Note: the PDK is modified. The flow below ran on ASAP7 with modified .lib files, in which the cells' delays, pin capacitances and power were randomly rescaled. The results are therefore not those of the original ASAP7. The other PDK files (.lef, .gds, wire RC) are unchanged.

===== src/rtl/wb_sdram_arbiter_pkg.sv =====
// Shared definitions for the two-master Wishbone SDRAM arbiter.
// Holds the arbiter state encoding, the Wishbone CTI/BTE tag constants and a
// helper that sizes the watchdog counter.
package wb_sdram_arbiter_pkg;

  typedef enum logic [1:0] {
    ST_IDLE = 2'd0,
    ST_GNT0 = 2'd1,
    ST_GNT1 = 2'd2,
    ST_TOUT = 2'd3
  } arb_state_t;

  // Cycle type identifiers
  localparam logic [2:0] CTI_CLASSIC = 3'b000;
  localparam logic [2:0] CTI_CONST   = 3'b001;
  localparam logic [2:0] CTI_INCR    = 3'b010;
  localparam logic [2:0] CTI_EOB     = 3'b111;

  // Burst type extensions
  localparam logic [1:0] BTE_LINEAR  = 2'b00;
  localparam logic [1:0] BTE_WRAP4   = 2'b01;
  localparam logic [1:0] BTE_WRAP8   = 2'b10;
  localparam logic [1:0] BTE_WRAP16  = 2'b11;

  // Watchdog counter width: enough bits to hold limit-1, never less than one.
  function automatic int cnt_width(input int limit);
    return (limit <= 2) ? 1 : $clog2(limit);
  endfunction

endpackage


===== src/rtl/wb_watchdog.sv =====
// Stall watchdog for a Wishbone slave port.
//   clk, rst : clock and asynchronous active-high reset
//   count    : a stalled strobe cycle is in progress
//   clear    : restart the count (termination seen or ownership changing)
//   expire   : combinational; high in the stalled cycle whose count equals LIMIT-1
// The counter saturates at LIMIT-1 so it can never wrap.
module wb_watchdog
  import wb_sdram_arbiter_pkg::*;
#(
  parameter int LIMIT = 1024
) (
  input  logic clk,
  input  logic rst,
  input  logic count,
  input  logic clear,
  output logic expire
);

  localparam int CW = cnt_width(LIMIT);
  localparam logic [CW-1:0] LAST = CW'(LIMIT - 1);

  logic [CW-1:0] cnt;

  assign expire = count && (cnt == LAST);

  always_ff @(posedge clk or posedge rst) begin
    if (rst) begin
      cnt <= '0;
    end else if (clear) begin
      cnt <= '0;
    end else if (count && (cnt != LAST)) begin
      cnt <= cnt + 1'b1;
    end
  end

endmodule


===== src/rtl/wb_sdram_arbiter.sv =====
// Two-master Wishbone arbiter in front of a single SDRAM controller port.
//   wb_clk_i, wb_rst_i : clock, asynchronous active-high reset
//   m0_*, m1_*         : Wishbone master ports (adr/dat/sel/we/cyc/stb/cti/bte in,
//                        dat/ack/err out)
//   s_*                : forwarded request to the SDRAM controller, dat/ack/err back
//   grant_o            : one-hot current owner (01 = m0, 10 = m1, 00 = none)
//
// state   | meaning
// --------+--------------------------------------------------------------
// IDLE    | no owner; pick a requester, round-robin when both request
// GNT0    | m0 owns the slave until it drops cyc
// GNT1    | m1 owns the slave until it drops cyc
// TOUT    | owner's access timed out; slave gated off until owner drops cyc
module wb_sdram_arbiter
  import wb_sdram_arbiter_pkg::*;
#(
  parameter int AW      = 32,
  parameter int DW      = 32,
  parameter int TIMEOUT = 1024
) (
  input  logic            wb_clk_i,
  input  logic            wb_rst_i,
  input  logic [AW-1:0]   m0_adr_i,
  input  logic [DW-1:0]   m0_dat_i,
  input  logic [DW/8-1:0] m0_sel_i,
  input  logic            m0_we_i,
  input  logic            m0_cyc_i,
  input  logic            m0_stb_i,
  input  logic [2:0]      m0_cti_i,
  input  logic [1:0]      m0_bte_i,
  output logic [DW-1:0]   m0_dat_o,
  output logic            m0_ack_o,
  output logic            m0_err_o,
  input  logic [AW-1:0]   m1_adr_i,
  input  logic [DW-1:0]   m1_dat_i,
  input  logic [DW/8-1:0] m1_sel_i,
  input  logic            m1_we_i,
  input  logic            m1_cyc_i,
  input  logic            m1_stb_i,
  input  logic [2:0]      m1_cti_i,
  input  logic [1:0]      m1_bte_i,
  output logic [DW-1:0]   m1_dat_o,
  output logic            m1_ack_o,
  output logic            m1_err_o,
  output logic [AW-1:0]   s_adr_o,
  output logic [DW-1:0]   s_dat_o,
  output logic [DW/8-1:0] s_sel_o,
  output logic            s_we_o,
  output logic            s_cyc_o,
  output logic            s_stb_o,
  output logic [2:0]      s_cti_o,
  output logic [1:0]      s_bte_o,
  input  logic [DW-1:0]   s_dat_i,
  input  logic            s_ack_i,
  input  logic            s_err_i,
  output logic [1:0]      grant_o
);

  // Reset asserts at once but is released only after two clock edges, so the
  // FSM never leaves reset on a partial clock.
  logic [1:0] rst_sync;
  logic       rst_int;

  always_ff @(posedge wb_clk_i or posedge wb_rst_i) begin
    if (wb_rst_i) begin
      rst_sync <= 2'b11;
    end else begin
      rst_sync <= {rst_sync[0], 1'b0};
    end
  end

  assign rst_int = rst_sync[1];

  arb_state_t state;
  logic       last_m1;   // owner of the most recent grant; also the TOUT owner
  logic [1:0] grant_q;

  logic own0, own1, owned, own_cyc, stall, expire;

  assign own0    = (state == ST_GNT0);
  assign own1    = (state == ST_GNT1);
  assign owned   = own0 || own1;
  assign own_cyc = own1 ? m1_cyc_i : m0_cyc_i;

  assign s_adr_o = own1 ? m1_adr_i : m0_adr_i;
  assign s_dat_o = own1 ? m1_dat_i : m0_dat_i;
  assign s_sel_o = own1 ? m1_sel_i : m0_sel_i;
  assign s_we_o  = own1 ? m1_we_i  : m0_we_i;
  assign s_cti_o = own1 ? m1_cti_i : m0_cti_i;
  assign s_bte_o = own1 ? m1_bte_i : m0_bte_i;
  assign s_cyc_o = owned && own_cyc;
  assign s_stb_o = owned && (own1 ? m1_stb_i : m0_stb_i);

  assign stall = s_cyc_o && s_stb_o && !s_ack_i && !s_err_i;

  // Any non-stalled cycle (idle, termination, owner release) restarts the
  // count; the expiring cycle also clears it since the FSM moves to TOUT.
  wb_watchdog #(.LIMIT(TIMEOUT)) u_watchdog (
    .clk    (wb_clk_i),
    .rst    (rst_int),
    .count  (stall),
    .clear  (!stall || expire),
    .expire (expire)
  );

  assign m0_dat_o = s_dat_i;
  assign m1_dat_o = s_dat_i;
  assign m0_ack_o = own0 && s_ack_i;
  assign m1_ack_o = own1 && s_ack_i;
  assign m0_err_o = own0 && (s_err_i || expire);
  assign m1_err_o = own1 && (s_err_i || expire);
  assign grant_o  = grant_q;

  always_ff @(posedge wb_clk_i or posedge rst_int) begin
    if (rst_int) begin
      state   <= ST_IDLE;
      last_m1 <= 1'b1;
      grant_q <= 2'b00;
    end else begin
      case (state)
        ST_IDLE: begin
          if (m0_cyc_i && (!m1_cyc_i || last_m1)) begin
            state   <= ST_GNT0;
            last_m1 <= 1'b0;
            grant_q <= 2'b01;
          end else if (m1_cyc_i) begin
            state   <= ST_GNT1;
            last_m1 <= 1'b1;
            grant_q <= 2'b10;
          end
        end
        ST_GNT0, ST_GNT1: begin
          if (!own_cyc) begin
            state   <= ST_IDLE;
            grant_q <= 2'b00;
          end else if (expire) begin
            state   <= ST_TOUT;
            grant_q <= 2'b00;
          end
        end
        ST_TOUT: begin
          if (!(last_m1 ? m1_cyc_i : m0_cyc_i)) begin
            state <= ST_IDLE;
          end
        end
        default: begin
          state   <= ST_IDLE;
          grant_q <= 2'b00;
        end
      endcase
    end
  end

endmodule


===== config.mk =====
export PLATFORM = asap7
export DESIGN_NAME = wb_sdram_arbiter
export DESIGN_NICKNAME = d
export VERILOG_FILES = /design/src/rtl/wb_sdram_arbiter_pkg.sv /design/src/rtl/wb_watchdog.sv /design/src/rtl/wb_sdram_arbiter.sv
export SDC_FILE = /design/constraint.sdc
export NUM_CORES = 1
export LEC_CHECK = 0
export ABC_AREA = 1
export BUFFER_PORTS_ARGS = -buffer_cell BUFx2_ASAP7_75t_R
export CORE_ASPECT_RATIO = 0.6
export CORE_MARGIN = 1
export CORE_UTILIZATION = 32
export CORNER = WC
export DETAILED_ROUTE_END_ITERATION = 8
export GPL_ROUTABILITY_DRIVEN = 0
export GPL_TIMING_DRIVEN = 0
export MAX_ROUTING_LAYER = M5
export PLACE_DENSITY = 0.79
export SLEW_MARGIN = 40
export SYNTH_ARGS = -nofsm -noshare
export SYNTH_HDL_FRONTEND = slang
export SYNTH_SLANG_ARGS = --single-unit
export TNS_END_PERCENT = 20
export WC_NLDM_LIB_FILES = /design/modified/asap7sc7p5t_AO_RVT_SS_nldm_211120.lib /design/modified/asap7sc7p5t_INVBUF_RVT_SS_nldm_220122.lib /design/modified/asap7sc7p5t_OA_RVT_SS_nldm_211120.lib /design/modified/asap7sc7p5t_SIMPLE_RVT_SS_nldm_211120.lib /design/modified/asap7sc7p5t_SEQ_RVT_SS_nldm_220123.lib

===== constraint.sdc =====
# times in ps, capacitances in fF
create_clock -name wb_clk_i -period 350 [get_ports wb_clk_i]
set_clock_uncertainty 15 [all_clocks]
set_input_delay 52.5 -clock wb_clk_i [delete_from_list [all_inputs] [get_ports wb_clk_i]]
set_output_delay 52.5 -clock wb_clk_i [all_outputs]
set_load 0.5 [all_outputs]

===== asap7_excerpts/config.mk =====
# From asap7/config.mk (excerpt)
# A value set with ?= is a default, which the design's own settings replace.
export DONT_USE_CELLS          = *x1p*_ASAP7* *xp*_ASAP7*
export DONT_USE_CELLS          += SDF* ICG*
export MIN_ROUTING_LAYER       ?= M2
export MIN_CLK_ROUTING_LAYER   ?= M4
export MAX_ROUTING_LAYER       ?= M7

===== asap7_excerpts/tech.lef =====
# From asap7/lef/asap7_tech_1x_201209.lef (excerpt)
LAYER M1
  TYPE ROUTING ;
  DIRECTION VERTICAL ;
  PITCH 0.036 ;
  WIDTH 0.018 ;
END M1
LAYER M2
  TYPE ROUTING ;
  DIRECTION HORIZONTAL ;
  WIDTH 0.018 ;
  PITCH 0.045 0.036 ;
END M2
LAYER M3
  TYPE ROUTING ;
  DIRECTION VERTICAL ;
  PITCH 0.036 ;
  WIDTH 0.018 ;
END M3
LAYER M4
  TYPE ROUTING ;
  DIRECTION HORIZONTAL ;
  PITCH 0.048 ;
  WIDTH 0.024 ;
END M4
LAYER M5
  TYPE ROUTING ;
  DIRECTION VERTICAL ;
  PITCH 0.048 ;
  WIDTH 0.024 ;
END M5
LAYER M6
  TYPE ROUTING ;
  DIRECTION HORIZONTAL ;
  PITCH 0.064 ;
  WIDTH 0.032 ;
END M6
LAYER M7
  TYPE ROUTING ;
  DIRECTION VERTICAL ;
  PITCH 0.064 ;
  WIDTH 0.032 ;
  TYPE ROUTING ;
  DIRECTION VERTICAL ;
END M7
# From asap7/lef/asap7sc7p5t_28_R_1x_220121a.lef (excerpt)
SITE asap7sc7p5t
  CLASS CORE ;
  SIZE 0.054 BY 0.270 ;
END asap7sc7p5t

===== asap7_excerpts/setRC.tcl =====
# From asap7/setRC.tcl (excerpt)
# Resistance in kohm and capacitance in fF, per um of wire. Final timing uses extracted values instead.
set_layer_rc -layer M2 -resistance 4.62311E-02 -capacitance 1.84542E-01
set_layer_rc -layer M3 -resistance 3.63251E-02 -capacitance 1.53955E-01
set_layer_rc -layer M4 -resistance 2.03083E-02 -capacitance 1.89434E-01
set_layer_rc -layer M5 -resistance 1.93005E-02 -capacitance 1.71593E-01
set_layer_rc -layer M6 -resistance 1.18619E-02 -capacitance 1.76146E-01
set_layer_rc -layer M7 -resistance 1.25311E-02 -capacitance 1.47030E-01
set_wire_rc -signal -resistance 3.23151E-02 -capacitance 1.73323E-01
set_wire_rc -clock -resistance 5.13971E-02 -capacitance 1.44549E-01

===== asap7_excerpts/modified/cells.lib =====
/* modified .lib (not the original values) */
/* Excerpt of the modified library that the flow read. It holds, for a selection of cell families,
   the type with the most instances after synthesis (run 1). Some cells of the worst setup path
   after synthesis (run 1) are included. Some of that path's arcs have their delay table, with only
   the index points near the path's slews and loads. Further tables are examples, with their first
   few index points only. Units and nominal conditions, the same in each file, are given once.
   Everything else is left out. */
/* /design/modified/asap7sc7p5t_AO_RVT_SS_nldm_211120.lib (modified) */
library (asap7sc7p5t_AO_RVT_SS_nldm_211120) {
  delay_model : table_lookup;
  capacitive_load_unit (1,ff);
  leakage_power_unit : "1pW";
  time_unit : "1ps";
  voltage_unit : "1V";
  nom_voltage : 0.63;
  lu_table_template (delay_template_7x7_x1) {
    variable_1 : input_net_transition;
    variable_2 : total_output_net_capacitance;
  }
  power_lut_template (power_template_7x7_x1) {
    variable_1 : input_transition_time;
    variable_2 : total_output_net_capacitance;
  }
  cell (AO21x1_ASAP7_75t_R) {
    area : 0.08748;
    leakage_power () {
      value : 1946.6;
    }
    pin (Y) {
      direction : output;
      function : "(A1 * A2) + (B)";
      max_capacitance : 46.08;
      timing () {
        related_pin : "A2";
        timing_sense : positive_unate;
        timing_type : combinational;
        cell_rise (delay_template_7x7_x1) {
          index_1 ("40, 80");
          index_2 ("0.72, 1.44, 2.88");
          values ( \
            "26.1005, 30.0424, 37.2613", \
            "31.736, 35.7526, 43.1019" \
          );
        }
      }
      internal_power () {
        related_pin : "B";
        when : "(!A1 * !A2)";
        rise_power (power_template_7x7_x1) {
          index_1 ("5, 10, 20");
          index_2 ("0.72, 1.44, 2.88");
          values ( \
            "0.0982552, 0.101478, 0.103942", \
            "0.0954091, 0.098757, 0.101453", \
            "0.0901762, 0.0931384, 0.0964927" \
          );
        }
      }
    }
    pin (A1) {
      direction : input;
      capacitance : 0.668858;
    }
    pin (A2) {
      direction : input;
      capacitance : 0.686728;
    }
    pin (B) {
      direction : input;
      capacitance : 0.687883;
    }
  }
}
/* /design/modified/asap7sc7p5t_INVBUF_RVT_SS_nldm_220122.lib (modified) */
library (asap7sc7p5t_INVBUF_RVT_SS_nldm_211120) {
  lu_table_template (delay_template_7x7_x1) {
    variable_1 : input_net_transition;
    variable_2 : total_output_net_capacitance;
  }
  cell (BUFx2_ASAP7_75t_R) {
    area : 0.0729;
    leakage_power () {
      value : 2036.77;
    }
    pin (Y) {
      direction : output;
      function : "A";
      max_capacitance : 92.16;
      timing () {
        related_pin : "A";
        timing_sense : positive_unate;
        timing_type : combinational;
        cell_rise (delay_template_7x7_x1) {
          index_1 ("10, 20, 40, 80");
          index_2 ("5.76, 11.52");
          values ( \
            "32.5376, 47.3609", \
            "35.4235, 50.1887", \
            "40.8228, 55.5217", \
            "49.092, 63.8946" \
          );
        }
      }
    }
    pin (A) {
      direction : input;
      capacitance : 0.663515;
    }
  }
  cell (INVx1_ASAP7_75t_R) {
    area : 0.04374;
    leakage_power () {
      value : 968.806;
    }
    pin (Y) {
      direction : output;
      function : "!A";
      max_capacitance : 46.08;
      timing () {
        related_pin : "A";
        timing_sense : negative_unate;
        timing_type : combinational;
        cell_rise (delay_template_7x7_x1) {
          index_1 ("40, 80");
          index_2 ("0.72, 1.44");
          values ( \
            "21.9828, 29.2406", \
            "29.1356, 39.2416" \
          );
        }
      }
    }
    pin (A) {
      direction : input;
      capacitance : 0.601917;
    }
  }
  cell (INVx4_ASAP7_75t_R) {
    area : 0.08748;
    pin (Y) {
      direction : output;
      function : "!A";
      max_capacitance : 184.32;
      timing () {
        related_pin : "A";
        timing_sense : negative_unate;
        timing_type : combinational;
        cell_rise (delay_template_7x7_x1) {
          index_1 ("40, 80, 160");
          index_2 ("2.88, 5.76");
          values ( \
            "20.9437, 28.4038", \
            "27.6318, 38.1015", \
            "36.13, 50.3922" \
          );
        }
      }
    }
    pin (A) {
      direction : input;
      capacitance : 2.25778;
    }
  }
}
/* /design/modified/asap7sc7p5t_OA_RVT_SS_nldm_211120.lib (modified) */
library (asap7sc7p5t_OA_RVT_SS_nldm_211120) {
  lu_table_template (delay_template_7x7_x1) {
    variable_1 : input_net_transition;
    variable_2 : total_output_net_capacitance;
  }
  cell (OAI21x1_ASAP7_75t_R) {
    area : 0.11664;
    leakage_power () {
      value : 1451;
    }
    pin (Y) {
      direction : output;
      function : "(!A1 * !A2) + (!B)";
      max_capacitance : 46.08;
      timing () {
        related_pin : "A1";
        timing_sense : negative_unate;
        timing_type : combinational;
        cell_rise (delay_template_7x7_x1) {
          index_1 ("5, 10, 20");
          index_2 ("0.72, 1.44");
          values ( \
            "11.9386, 15.6328", \
            "13.0531, 16.7298", \
            "15.4432, 19.1291" \
          );
        }
      }
    }
    pin (A1) {
      direction : input;
      capacitance : 0.904851;
    }
    pin (A2) {
      direction : input;
      capacitance : 0.769443;
    }
    pin (B) {
      direction : input;
      capacitance : 1.02745;
    }
  }
}
/* /design/modified/asap7sc7p5t_SIMPLE_RVT_SS_nldm_211120.lib (modified) */
library (asap7sc7p5t_SIMPLE_RVT_SS_nldm_211120) {
  lu_table_template (delay_template_7x7_x1) {
    variable_1 : input_net_transition;
    variable_2 : total_output_net_capacitance;
  }
  power_lut_template (power_template_7x7_x1) {
    variable_1 : input_transition_time;
    variable_2 : total_output_net_capacitance;
  }
  cell (AND3x1_ASAP7_75t_R) {
    area : 0.08748;
    leakage_power () {
      value : 2306.93;
    }
    pin (Y) {
      direction : output;
      function : "(A * B * C)";
      max_capacitance : 46.08;
      timing () {
        related_pin : "A";
        timing_sense : positive_unate;
        timing_type : combinational;
        cell_rise (delay_template_7x7_x1) {
          index_1 ("5, 10");
          index_2 ("0.72, 1.44");
          values ( \
            "32.6866, 38.6328", \
            "33.9204, 39.8316" \
          );
        }
      }
      internal_power () {
        related_pin : "C";
        rise_power (power_template_7x7_x1) {
          index_1 ("5, 10, 20");
          index_2 ("0.72, 1.44, 2.88");
          values ( \
            "0.147003, 0.152466, 0.158083", \
            "0.143495, 0.148836, 0.154448", \
            "0.138608, 0.143611, 0.149102" \
          );
        }
      }
    }
    pin (A) {
      direction : input;
      capacitance : 0.559641;
    }
    pin (B) {
      direction : input;
      capacitance : 0.521356;
    }
    pin (C) {
      direction : input;
      capacitance : 0.52055;
    }
  }
  cell (NAND2x1_ASAP7_75t_R) {
    area : 0.08748;
    leakage_power () {
      value : 856.716;
    }
    pin (Y) {
      direction : output;
      function : "(!A) + (!B)";
      max_capacitance : 46.08;
      timing () {
        related_pin : "A";
        timing_sense : negative_unate;
        timing_type : combinational;
        cell_rise (delay_template_7x7_x1) {
          index_1 ("5, 10");
          index_2 ("0.72, 1.44, 2.88");
          values ( \
            "14.1904, 18.69, 27.4996", \
            "15.7491, 20.2874, 29.1335" \
          );
        }
      }
    }
    pin (A) {
      direction : input;
      capacitance : 0.989642;
    }
    pin (B) {
      direction : input;
      capacitance : 0.989155;
    }
  }
  cell (NOR2x1_ASAP7_75t_R) {
    area : 0.08748;
    leakage_power () {
      value : 1528.36;
    }
    pin (Y) {
      direction : output;
      function : "(!A * !B)";
      max_capacitance : 46.08;
    }
    pin (A) {
      direction : input;
      capacitance : 0.817978;
    }
    pin (B) {
      direction : input;
      capacitance : 0.831419;
    }
  }
  cell (NOR2x2_ASAP7_75t_R) {
    area : 0.1458;
    pin (Y) {
      direction : output;
      function : "(!A * !B)";
      max_capacitance : 92.16;
      timing () {
        related_pin : "B";
        timing_sense : negative_unate;
        timing_type : combinational;
        cell_fall (delay_template_7x7_x1) {
          index_1 ("20, 40");
          index_2 ("1.44, 2.88, 5.76");
          values ( \
            "17.4842, 21.7552, 29.7428", \
            "23.2557, 29.1094, 38.1911" \
          );
        }
      }
    }
    pin (A) {
      direction : input;
      capacitance : 1.57481;
    }
    pin (B) {
      direction : input;
      capacitance : 1.67668;
    }
  }
  cell (OR2x2_ASAP7_75t_R) {
    area : 0.08748;
    leakage_power () {
      value : 1349.9;
    }
    pin (Y) {
      direction : output;
      function : "(A) + (B)";
      max_capacitance : 92.16;
      timing () {
        related_pin : "A";
        timing_sense : positive_unate;
        timing_type : combinational;
        cell_rise (delay_template_7x7_x1) {
          index_1 ("5, 10, 20");
          index_2 ("1.44, 2.88, 5.76");
          values ( \
            "31.8056, 38.2752, 49.9846", \
            "34.1016, 40.565, 52.3112", \
            "38.452, 44.8987, 56.6167" \
          );
        }
      }
    }
    pin (A) {
      direction : input;
      capacitance : 0.506146;
    }
    pin (B) {
      direction : input;
      capacitance : 0.520898;
    }
  }
  cell (TIEHIx1_ASAP7_75t_R) {
    area : 0.04374;
    leakage_power () {
      value : 1.61378;
    }
    pin (H) {
      direction : output;
      function : "1";
    }
  }
}
/* /design/modified/asap7sc7p5t_SEQ_RVT_SS_nldm_220123.lib (modified) */
library (asap7sc7p5t_SEQ_RVT_SS_nldm_220123) {
  lu_table_template (delay_template_7x7) {
    variable_1 : input_net_transition;
    variable_2 : total_output_net_capacitance;
  }
  power_lut_template (passive_power_template_7x1) {
    variable_1 : input_transition_time;
  }
  cell (DFFASRHQNx1_ASAP7_75t_R) {
    area : 0.37908;
    leakage_power () {
      value : 4645.09;
    }
    pin (QN) {
      direction : output;
      function : "IQN";
      max_capacitance : 46.08;
      timing () {
        related_pin : "CLK";
        timing_sense : non_unate;
        timing_type : rising_edge;
        cell_fall (delay_template_7x7) {
          index_1 ("5, 10");
          index_2 ("5.76, 11.52");
          values ( \
            "119.466, 150.826", \
            "121.235, 152.628" \
          );
        }
      }
    }
    pin (CLK) {
      direction : input;
      capacitance : 0.460021;
      internal_power () {
        when : "(!D * !RESETN * !SETN * !QN)";
        rise_power (passive_power_template_7x1) {
          index_1 ("5, 10, 20");
          values ( \
            "0.390573, 0.387681, 0.383099" \
          );
        }
      }
    }
    pin (D) {
      direction : input;
      capacitance : 0.55948;
    }
    pin (RESETN) {
      direction : input;
      capacitance : 0.746267;
    }
    pin (SETN) {
      direction : input;
      capacitance : 1.08799;
    }
    ff (IQN,IQNN) {
      clear : "!SETN";
      clocked_on : "CLK";
      next_state : "!D";
      preset : "!RESETN";
    }
  }
}

(results with the modified .lib)
== After elaboration in Yosys (flattened, before gate mapping) ==
Cells that the tools add are included.
Operators by class
  add/sub/neg operators: 1
  equality and inequality tests: 8
  multiplexer cells: 22
  reduce and logical (&&, ||, !) cells: 28
Operators by type and width (number)
  two-way mux 32 bit: 2
  two-way mux 10 bit: 2
  two-way mux 2 bit: 8
  logical AND 1 bit: 12
  adder 10 x 1 -> 10 bit (second input constant): 1
  equality test 10 bit (second input constant): 1
  inequality test 10 bit (second input constant): 1
  two-way mux 1 bit: 6
  inequality test 3 bit (second input constant): 2
  one-hot mux 2 bit (3 select lines): 1
  AND reduction 3 bit: 2
  nonzero test 2 bit: 3
  equality test 2 bit (second input constant): 2
  zero test 1 bit: 4
  logical OR 1 bit: 4
  two-way mux 4 bit: 1
  one-hot mux 2 bit (2 select lines): 1
  two-way mux 3 bit: 1
  equality test 2 x 1 -> 1 bit (second input constant): 1
  zero test 2 bit: 1
  inequality test 2 bit (second input constant): 1
  AND reduction 2 bit: 1
  OR reduction 2 bit: 1
Word-level totals
  register bits: 17
  input port bits: 188
  output and inout port bits: 146
  word-level logic and storage cells: 64

== Depth between registers and ports, before layout ==
Gate-level depths: netlist (run 1).
  depth after elaboration: 10
  depth in mapped cells: 8
  gate-level depth less buffers: 8

== Modules after synthesis ==
A second synthesis (run 1) with hierarchy kept.
Unflattened totals
  cells, all modules: 381
  area total of the unflattened synthesis: 38.141 µm²
By module, submodules not included
  wb_sdram_arbiter: times used 1, cells an instance 300, area an instance 27.265 µm², seq. area each 2.654 µm²
  wb_watchdog: times used 1, cells an instance 81, area an instance 10.877 µm², seq. area each 3.791 µm²

== Worst setup path before layout (run 1) ==
Ideal clock, no wire load.
  path type: register -> output
  start: register state[0]
  end: output s_adr_o[10]
  arrival time: 327.0 ps
  required time: 282.5 ps
  path slack: -44.5 ps
  cell stages (with the launch flop): 7
  buffers on the path: 2
  cells stage by stage: DFFASRHQNx1 > INVx4 > NOR2x2 > INVx1 > BUFx2 > BUFx2 > AO21x1
On the way
  word-level cells in the longest chain between the ends: 2
Ends and longest elaborated chain
  from (decl): RTL line wb_sdram_arbiter.sv:74  | arb_state_t state;
  from (signal assigned): RTL line wb_sdram_arbiter.sv:116  | state <= ST_IDLE;
  from (signal assigned): RTL line wb_sdram_arbiter.sv:123  | state <= ST_GNT0;
  from (signal assigned): RTL line wb_sdram_arbiter.sv:127  | state <= ST_GNT1;
  equality test 2 bit: RTL line wb_sdram_arbiter.sv:81  | assign own1 = (state == ST_GNT1);
  two-way mux 32 bit: RTL line wb_sdram_arbiter.sv:85  | assign s_adr_o = own1 ? m1_adr_i : m0_adr_i;
  to (decl): RTL line wb_sdram_arbiter.sv:45  | output logic [AW-1:0] s_adr_o,
No other way between the ends.

== Worst setup path after layout (run 1) ==
  start: register state[0]
  end: output s_adr_o[13]
Same word-level chain as after synthesis.

== The excerpt's cells in the synthesized netlist (run 1) ==
Instances and area
  BUFx2: number 88, area 6.415 µm²
  AND3x1: number 79, area 6.911 µm²
  AO21x1: number 78, area 6.823 µm²
  INVx1: number 19, area 0.831 µm²
  DFFASRHQNx1: number 17, area 6.444 µm²
  NAND2x1: number 13, area 1.137 µm²
  OAI21x1: number 7, area 0.816 µm²
  NOR2x1: number 5, area 0.437 µm²
  NOR2x2: number 4, area 0.583 µm²
  INVx4: number 3, area 0.262 µm²
  OR2x2: number 1, area 0.087 µm²
  TIEHIx1: number 1, area 0.044 µm²
  other types (15): number 31, area 3.864 µm²
  all cells: number 346, area 34.657 µm²

== Worst setup path after synthesis (run 1), arc by arc ==
Ideal clock, no wire load.
Launch
  path type: register -> output
  launch clock arrival: 0.0 ps
Arc by arc
  DFFASRHQNx1: arc CLK->QN, transitions rise->fall, input transition 0.0 ps, load capacitance 7.47 fF, arc delay 127.0 ps
  INVx4: arc A->Y, transitions fall->rise, input transition 98.3 ps, load capacitance 3.22 fF, arc delay 30.9 ps
  NOR2x2: arc B->Y, transitions rise->fall, input transition 39.0 ps, load capacitance 2.65 fF, arc delay 27.8 ps
  INVx1: arc A->Y, transitions fall->rise, input transition 47.8 ps, load capacitance 1.33 fF, arc delay 30.0 ps
  BUFx2: arc A->Y, transitions rise->rise, input transition 35.2 ps, load capacitance 6.73 fF, arc delay 42.0 ps
  BUFx2: arc A->Y, transitions rise->rise, input transition 42.0 ps, load capacitance 6.86 fF, arc delay 44.1 ps
  AO21x1: arc A2->Y, transitions rise->rise, input transition 42.9 ps, load capacitance 0.50 fF, arc delay 25.3 ps
End of the path
  arrival time: 327.0 ps
  required time: 282.5 ps
  path slack: -44.5 ps

(results with the modified .lib)
==> flow_summary.json, run 1 <==
{
  "drv_slew": 0,
  "start_util_pct": 33.1,
  "die_w_microns": 15.4,
  "timing.rr.start": "u_watchdog.cnt[0]$_DFF_PP0_",
  "leakagePower_nw": 879,
  "p_int_mw": 0.451,
  "drt_iter0_drc": 88,
  "crit_path_max_incr_delay_ps": 85,
  "max-vdd-ir-drop_mv": 4.05,
  "violations": "negative setup slack",
  "r2r_slack_ps": -11,
  "arrival_ps": 359,
  "grt_max_degree": 11,
  "syn_area_per_cell_sq_um": 0.100,
  "clock-sinks": 17,
  "reg2reg_depth": 8,
  "cp-end-kind": "output port",
  "worstSetupStartpointType": "flip-flop",
  "cts_tree": "done",
  "routed_wirelength_microns": 1720,
  "crit_fanout": 10,
  "min_to": "last_m1$_DFFE_PP1P_",
  "drive_above_1_share_pct": 64.6,
  "synth_most_common_cell": "BUFx2",
  "clock_latency_ps": 58,
  "setup_viol_count_final": 90,
  "r2r-end": "grant_o[1]$_DFFE_PP0P_",
  "power_switching_mw": 0.281,
  "overflow": 0,
  "yosys.area.top_type": "AND3x1",
  "io_pins": 334,
  "worst_pin_slew_ps": 89.4,
  "timing.final.ws_setup_ps": -76.9,
  "vias": 4775,
  "ant_nets": 0,
  "crit_path_top_delay_cell": "DFFASRHQNx1",
  "yosys_warnings": 1,
  "cts_htree_levels": 1,
  "ys_async_sr_fraction_pct": 100,
  "ys_seq_elements": 17,
  "synth-main-ff-cell": "DFFASRHQNx1",
  "io_buffers": 301,
  "netlist_area_sq_um": 34.7,
  "crit_required_ps": 283,
  "worstHoldStart": "m0_cyc_i",
  "powerDensity_nw_per_um2": 11600,
  "min_path_type": "input port to flip-flop",
  "nNetsFinal": 882,
  "final_core_util_pct": 60.3,
  "total_power_mw": 0.733,
  "p_comb_share_pct": 84.9,
  "grt.total_usage_pct": 16.4,
  "clk_pin_slew_ps": 25,
  "rsz0062_at_grt": "yes",
  "drc": 0,
  "drt-pass1-iter-count": 4,
  "cts.path.max_buffers": 2,
  "synthDistinctLibCells": 27,
  "core.rowCount": 29,
  "core_sq_um": 105,
  "hold_viol": 0,
  "fin_setup_tns_ps": -5373,
  "synthCells": 346,
  "synth_commonest_cells": "88 x BUFx2, 79 x AND3x1, 78 x AO21x1",
  "routed_via_density": 6.36,
  "p_clk_share_pct": 4.0,
  "root_buffer": "BUFx4",
  "numCtsBuffers": 3,
  "slew_headroom_pct": 72.1,
  "period_share_pct": 122,
  "grt_pass1_wl_microns": 2430,
  "p_sw_share_pct": 38.3,
  "area_growth_pct": 82.5,
  "crit_chain": "BUFx3 > INVx4 > NOR2x2 > INVx2 > BUFx6f > BUFx4f > AO21x1 > BUFx2",
  "status": "finished with violations",
  "cap_violations": 0,
  "ys_top_cells_by_area": "AND3x1 20%, AO21x1 20%, DFFASRHQNx1 19%",
  "die_area_sq_um": 155,
  "netlist.area_leader.share_pct": 19.9,
  "synth_sequential_area_ratio_pct": 18.6,
  "whs_path_depth": 3,
  "critical_path_class": "flip-flop to output port",
  "diodes": 0,
  "grt_pass1_vias": 4603,
  "max_clock_freq_mhz": 2340,
  "wire_per_inst_microns": 2.30,
  "min_period_ps": 427,
  "dpl.hpwl_microns": 1550,
  "chipHeight_microns": 10.1,
  "seqPwrFrac_pct": 11.1
}
==> sequential cells by signal, summed over array words and instances (netlist names) <==
signal and cells:
grant_o 2, last_m1 1, rst_sync 2, state 2, u_watchdog.cnt 10
==> logic make-up after synthesis <==
family                 after synthesis  share of synthesized area, %
and+or+nand+nor                    120                          33.0
other                                2                         0.252
DFF                                 17                          18.6
buffers and inverters              112                          22.5
AOI/OAI and AO/OA                   95                          25.6
==> cell usage in the layout, fill, tap and decap left out, types with 4 or more instances in the layout <==
master / count
BUFx2: 370
AND3x1: 79
AO21x1: 78
BUFx3: 26
INVx1: 19
DFFASRHQNx1: 17
TIEHIx1: 17
BUFx6f: 12
NAND2x1: 11
AND2x2: 7
OAI21x1: 7
BUFx4f: 7
AOI21x1: 6
NOR2x2: 5
NAND2x2: 5
NOR2x1: 4
==> layer usage <==
metal	GRT usage (%)	wire length (microns)	part of all wire (%)	vias to the layer above
M2	22.9	489	28	2229
M6	-	0	0	0
M1	-	-	-	1785
M3	23.7	707	41	515
M4	6.89	273	16	246
M7	-	0	0	-
M5	9.30	254	15	0
==> stage by stage <==
stage | setup WS (ps) | std cells | hold WS (ps) | cell area [sq um]
2_1_floorplan | -37.3 | 362 | 18.7 | 35.5
3_3_place_gp | -85.8 | 721 | 41.9 | 59.1
3_5_place_dp | -85.6 | 723 | 43.1 | 59.3
4_1_cts | -74.3 | 750 | 14.2 | 62.8
5_1_grt | -85.9 | 751 | 16.1 | 63.2
6_report | -76.9 | 751 | 13.3 | 63.2
==> final cells by class <==
cell class,count,area (sq um)
Inverter,22,1.12
Clock buffer,3,0.306
Sequential cell,17,6.44
Timing Repair Buffer,328,24.5
Tap cell,58,1.69
Multi-Input combinational cell,215,20.5
Buffer,89,7.81
Fill cell,610,41.6
Clock inverter,1,0.0437
Tie cell,18,0.787
==> how the worst max path moves through the flow <==
stage / startpoint / endpoint / cells past startpoint / slack [ps]
finish: state[0]$_DFFE_PP0P_ / s_adr_o[13] / 8 / -77
floorplan: state[0]$_DFFE_PP0P_ / grant_o[0]$_DFFE_PP0P_ / 8 / -37
global route: state[1]$_DFFE_PP0P_ / s_dat_o[11] / 7 / -86
CTS: state[1]$_DFFE_PP0P_ / m1_err_o / 9 / -74
global placement: state[0]$_DFFE_PP0P_ / s_sel_o[1] / 7 / -86
detailed placement: state[0]$_DFFE_PP0P_ / s_sel_o[1] / 7 / -86
==> worst max-delay path, delay by kind of cell (launching register included) <==
family,cells,cell delay (ps)
buffers and inverters,6,160
flip-flops,1,85
AND/OR/NAND/NOR,1,27
AO/OA/AOI/OAI,1,26
==> timing repair <==
| item | CTS | global route |
|---|---|---|
| setup endpoints to repair | 94 | 93 |
| hold buffers | 2 | 0 |
| resized for setup | 53 | 15 |
| hold endpoints to repair | 2 | 0 |
| pin swaps | 18 | 10 |
| setup buffers | 21 | 1 |
| gates cloned | 1 | 0 |
==> power groups by stage <==
stage / sequential (mW) / combinational [mW] / clock, mW
after floorplan: 0.0888 / 0.346 / 0
after global placement: 0.0900 / 0.537 / 0
after detailed placement: 0.0897 / 0.542 / 0
after CTS: 0.0812 / 0.617 / 0.0294
after global routing: 0.0817 / 0.646 / 0.0311
final: 0.0812 / 0.622 / 0.0294
(Power assumes the default switching activity.)
==> run 2, diff against run 1 <==
PLACE_DENSITY = unset   (was 0.79)
PLACE_DENSITY_LB_ADDON = 0.1   (was unset)
(results with the modified .lib)
==> flow_summary.json, run 2 (synthesized netlist as in run 1, its figures left out) <==
{
  "cts_htree_levels": 1,
  "grt_max_degree": 11,
  "vias": 4630,
  "min_path_type": "input port to async pin",
  "setup_viol_count_final": 94,
  "crit_fanout": 10,
  "cap_violations": 0,
  "drive_above_1_share_pct": 65.0,
  "crit_required_ps": 283,
  "m2_length_microns": 537,
  "cts.path.max_buffers": 2,
  "max_clock_freq_mhz": 2390,
  "drc": 0,
  "diodes": 0,
  "critical_path_class": "flip-flop to output port",
  "nNetsFinal": 889,
  "crit_path_top_delay_cell": "DFFASRHQNx1",
  "clock-sinks": 17,
  "ant_nets": 0,
  "cp_common_cell": "BUFx6f",
  "start_util_pct": 33.1,
  "overflow": 0,
  "root_buffer": "BUFx4",
  "routed_wirelength_microns": 1620,
  "use_m3_pct": 21.3,
  "cpLargestDelayFamily": "buffers and inverters",
  "worstSetupStartpointType": "flip-flop",
  "numCtsBuffers": 3,
  "io_pins": 334,
  "io_buffers": 301,
  "min_period_ps": 419,
  "fin_cells": 758,
  "drt-pass1-iter-count": 3,
  "grt_util_m4_pct": 8.16,
  "leakagePower_nw": 908,
  "dpl.hpwl_microns": 1420,
  "dr_wl_m3_microns": 620,
  "dp_cells": 724,
  "max-vdd-ir-drop_mv": 3.65,
  "grt_pass1_vias": 4556,
  "path_buf_inv": 6,
  "violations": "negative setup slack",
  "powerDensity_nw_per_um2": 11400,
  "drt_iter0_drc": 78,
  "slew_headroom_pct": 76.1,
  "final_common_cell": "BUFx2",
  "largest-register": "u_watchdog.cnt",
  "top_usage_layer": "M2",
  "grt.total_usage_pct": 15.6,
  "chipHeight_microns": 10.1,
  "crit_chain": "BUFx3 > INVx4 > NOR2x2 > INVx3 > BUFx6f > BUFx6f > AO21x1 > BUFx2",
  "m2_usage_pct": 23.2,
  "clock_latency_ps": 59,
  "area_growth_pct": 84.6,
  "pre_cts_slack_ps": -85.2,
  "drv_slew": 0,
  "nFillCells": 629,
  "wire_per_inst_microns": 2.14,
  "routed_via_density": 6.11,
  "m4_length_microns": 254,
  "die_area_sq_um": 155,
  "final_cell_mix": "372 x BUFx2, 79 x AND3x1, 78 x AO21x1",
  "r2r_slack_ps": -31,
  "grt_pass1_wl_microns": 2380,
  "status": "finished with violations",
  "multi_input_area_sq_um": 20.5,
  "largest_reg_flops": 10,
  "timing.final.ws_setup_ps": -69.2,
  "cp-end-kind": "output port",
  "finalHoldWorstSlack_ps": 1.02,
  "worst_pin_slew_ps": 76.4,
  "rsz0062_at_grt": "yes",
  "seqCellArea_sq_um": 6.44,
  "arrival_ps": 352,
  "core_sq_um": 105,
  "core.rowCount": 29,
  "clk_pin_slew_ps": 26,
  "die_w_microns": 15.4,
  "hold_viol": 0,
  "period_share_pct": 120,
  "crit_path_max_incr_delay_ps": 80,
  "cts_tree": "done"
}
run 2: cell count changes in the layout (fill, tap and decap cells not counted), sizes merged:
cell / before / now
BUF: 420 / 427
run 2: power by group:
part / internal [mW] / total (mW) / leakage [nW] / switching [mW]
Clock: 0.0136 / 0.0293 / 5.83 / 0.0157
Sequential: 0.0756 / 0.0805 / 39.8 / 0.00490
Combinational: 0.365 / 0.619 / 863 / 0.253
run 2: final cells by class:
type | instances | area share [%]
clock buffer | 3 | 0.478
multi-input combinational | 215 | 32.0
tie | 18 | 1.23
sequential | 17 | 10.1
clock inverter | 1 | 0.0684
timing repair buffer | 335 | 39.6
tap | 58 | 2.64
buffer | 89 | 12.0
inverter | 22 | 1.85
run 2: metal layers:
| metal | up-vias | part of all wire (%) |
|---|---|---|
| M1 | 1799 | - |
| M2 | 2202 | 33 |
| M3 | 428 | 38 |
| M4 | 201 | 16 |
| M5 | 0 | 13 |
| M6 | 0 | 0 |
| M7 | - | 0 |
run 2: path summary, 6_finish.rpt:
kind,from,end,cells after the start
max in group asynchronous,rst_sync[1]$_DFF_PP1_,u_watchdog.cnt[3]$_DFF_PP0_,3
worst min-delay path,wb_rst_i,rst_sync[1]$_DFF_PP1_,3
worst max-delay path,state[0]$_DFFE_PP0P_,s_dat_o[26],8
worst max register to register,u_watchdog.cnt[2]$_DFF_PP0_,grant_o[1]$_DFFE_PP0P_,9
worst min register to register,rst_sync[1]$_DFF_PP1_,grant_o[0]$_DFFE_PP0P_,0
min in group wb_clk_i,m0_cyc_i,last_m1$_DFFE_PP1P_,3
run 2: metrics by stage:
| stage | utilization, % | power [mW] | area, sq um | TNS (ps) |
|---|---|---|---|---|
| detailed placement | 56.6 | 0.624 | 59.4 | -6381 |
| finish | 61.0 | 0.729 | 64.0 | -5308 |
| CTS | 59.9 | 0.714 | 62.8 | -5355 |
| floorplan | - | 0.435 | 35.5 | -2131 |
| global route | 61.0 | 0.757 | 64.0 | -6190 |
| global placement | 56.4 | 0.620 | 59.1 | -6048 |
run 2: what timing repair did:
action | in CTS | in global routing
pin swaps | 16 | 12
setup buffers | 20 | 8
hold buffers | 1 | 0
cloned | 2 | 0
gates resized for setup | 55 | 26
setup endpoints to repair | 94 | 93
hold endpoints to repair | 2 | 0
run 2: tightest hold or removal path, stage by stage:
cell and delay (ps):
BUFx2 18, BUFx2 21, INVx1 22
==> run 3, diff against run 2 <==
SKIP_LAST_GASP = 1   (was unset)
(results with the modified .lib)
==> flow_summary.json, run 3 (synthesized netlist as in run 1, its figures left out) <==
{
  "worstSetupStartpointType": "flip-flop",
  "routed_wirelength_microns": 1620,
  "timing.final.ws_setup_ps": -69.9,
  "crit_fanout": 10,
  "grt_pass1_vias": 4552,
  "drc": 0,
  "setup_viol_count_final": 94,
  "leakagePower_nw": 867,
  "vias": 4652,
  "min_path_type": "input port to async pin",
  "wire_per_inst_microns": 2.15,
  "drt-pass1-iter-count": 2,
  "dpl.hpwl_microns": 1420,
  "powerDensity_nw_per_um2": 11300,
  "drt_iter0_drc": 58,
  "clock-sinks": 17,
  "max-vdd-ir-drop_mv": 3.54,
  "critical_path_class": "flip-flop to output port",
  "status": "finished with violations",
  "nNetsFinal": 884,
  "root_buffer": "BUFx4",
  "chipHeight_microns": 10.1,
  "grt_pass1_wl_microns": 2380,
  "grt.total_usage_pct": 15.6,
  "pre_cts_slack_ps": -85.2,
  "final_cell_mix": "387 x BUFx2, 79 x AND3x1, 78 x AO21x1",
  "io_pins": 334,
  "io_buffers": 301,
  "hold_viol": 0,
  "core_sq_um": 105,
  "drv_slew": 0,
  "cts_tree": "done",
  "numCtsBuffers": 3,
  "ant_nets": 0,
  "die_area_sq_um": 155,
  "largest_reg_flops": 10,
  "final_common_cell": "BUFx2",
  "die_w_microns": 15.4,
  "area_growth_pct": 81.4,
  "worst_pin_slew_ps": 76.5,
  "core.rowCount": 29,
  "cts_htree_levels": 1,
  "clock_latency_ps": 59,
  "clk_pin_slew_ps": 26,
  "overflow": 0,
  "violations": "negative setup slack",
  "largest-register": "u_watchdog.cnt",
  "arrival_ps": 352,
  "final_area_sq_um": 62.9,
  "rsz0062_at_grt": "yes",
  "cp-end-kind": "output port",
  "start_util_pct": 33.1,
  "drive_above_1_share_pct": 64.7,
  "slew_headroom_pct": 76.1,
  "grt_max_degree": 11,
  "min_period_ps": 420,
  "routed_via_density": 6.18,
  "crit_required_ps": 283,
  "cap_violations": 0,
  "max_clock_freq_mhz": 2380,
  "place_area_sq_um": 59.4,
  "cts.path.max_buffers": 2,
  "period_share_pct": 120,
  "diodes": 0
}
## run 3: final cells by class
class / instances / area [sq um]
Buffer: 89 / 7.55
Clock buffer: 3 / 0.306
Clock inverter: 1 / 0.0437
Fill cell: 634 / 42.0
Inverter: 22 / 1.12
Multi-Input combinational cell: 215 / 20.5
Sequential cell: 17 / 6.44
Tap cell: 58 / 1.69
Tie cell: 18 / 0.787
Timing Repair Buffer: 330 / 24.4
## run 3: final timing paths
| check | end | start | cells past startpoint | slack (ps) |
|---|---|---|---|---|
| worst max-delay path | s_dat_o[26] | state[0]$_DFFE_PP0P_ | 8 | -70 |
| worst min-delay path | rst_sync[1]$_DFF_PP1_ | wb_rst_i | 3 | 0.9 |
| worst max register to register | grant_o[1]$_DFFE_PP0P_ | u_watchdog.cnt[2]$_DFF_PP0_ | 8 | -32 |
| worst min register to register | grant_o[0]$_DFFE_PP0P_ | rst_sync[1]$_DFF_PP1_ | 0 | 32 |
| max in group asynchronous | u_watchdog.cnt[7]$_DFF_PP0_ | rst_sync[1]$_DFF_PP1_ | 3 | 175 |
| min in group wb_clk_i | last_m1$_DFFE_PP1P_ | m0_cyc_i | 3 | 14 |
## run 3: repair_timing
item	4_1_cts	5_1_grt
gates cloned	2	0
hold buffers	1	0
setup buffers	20	3
endpoints found under the hold margin	2	0
gates resized for setup	44	8
setup endpoints to repair	94	93
pin swaps	11	6
## run 3: through the flow
step           utilization [%]  hold slack (ps)  total power, mW  std cells  setup TNS, ps
2_1_floorplan                -             18.7            0.435        362          -2131
3_3_place_gp              56.4             42.6            0.620        721          -6048
3_5_place_dp              56.6             29.9            0.624        724          -6381
4_1_cts                   59.6             2.79            0.706        750          -5432
5_1_grt                   60.0             1.11            0.737        753          -6180
6_report                  60.0            0.911            0.710        753          -5280
## run 3: metal layers
metal  wire length [microns]  track usage (%)
M3                       611             21.3
M5                       207             6.99
M6                         0                -
M7                         0                -
M4                       259             8.16
M2                       538             23.2
## run 3: worst max-delay path: stages, from the launching register on
cell and delay [ps]:
DFFASRHQNx1 80, BUFx3 30, INVx4 14, NOR2x2 32
INVx3 28, BUFx6f 30, BUFx6f 27, AO21x1 24
BUFx2 24
## run 3: report_power, final
group | internal [mW] | switching [mW]
clock network | 0.0136 | 0.0159
logic | 0.349 | 0.250
registers | 0.0756 | 0.00489
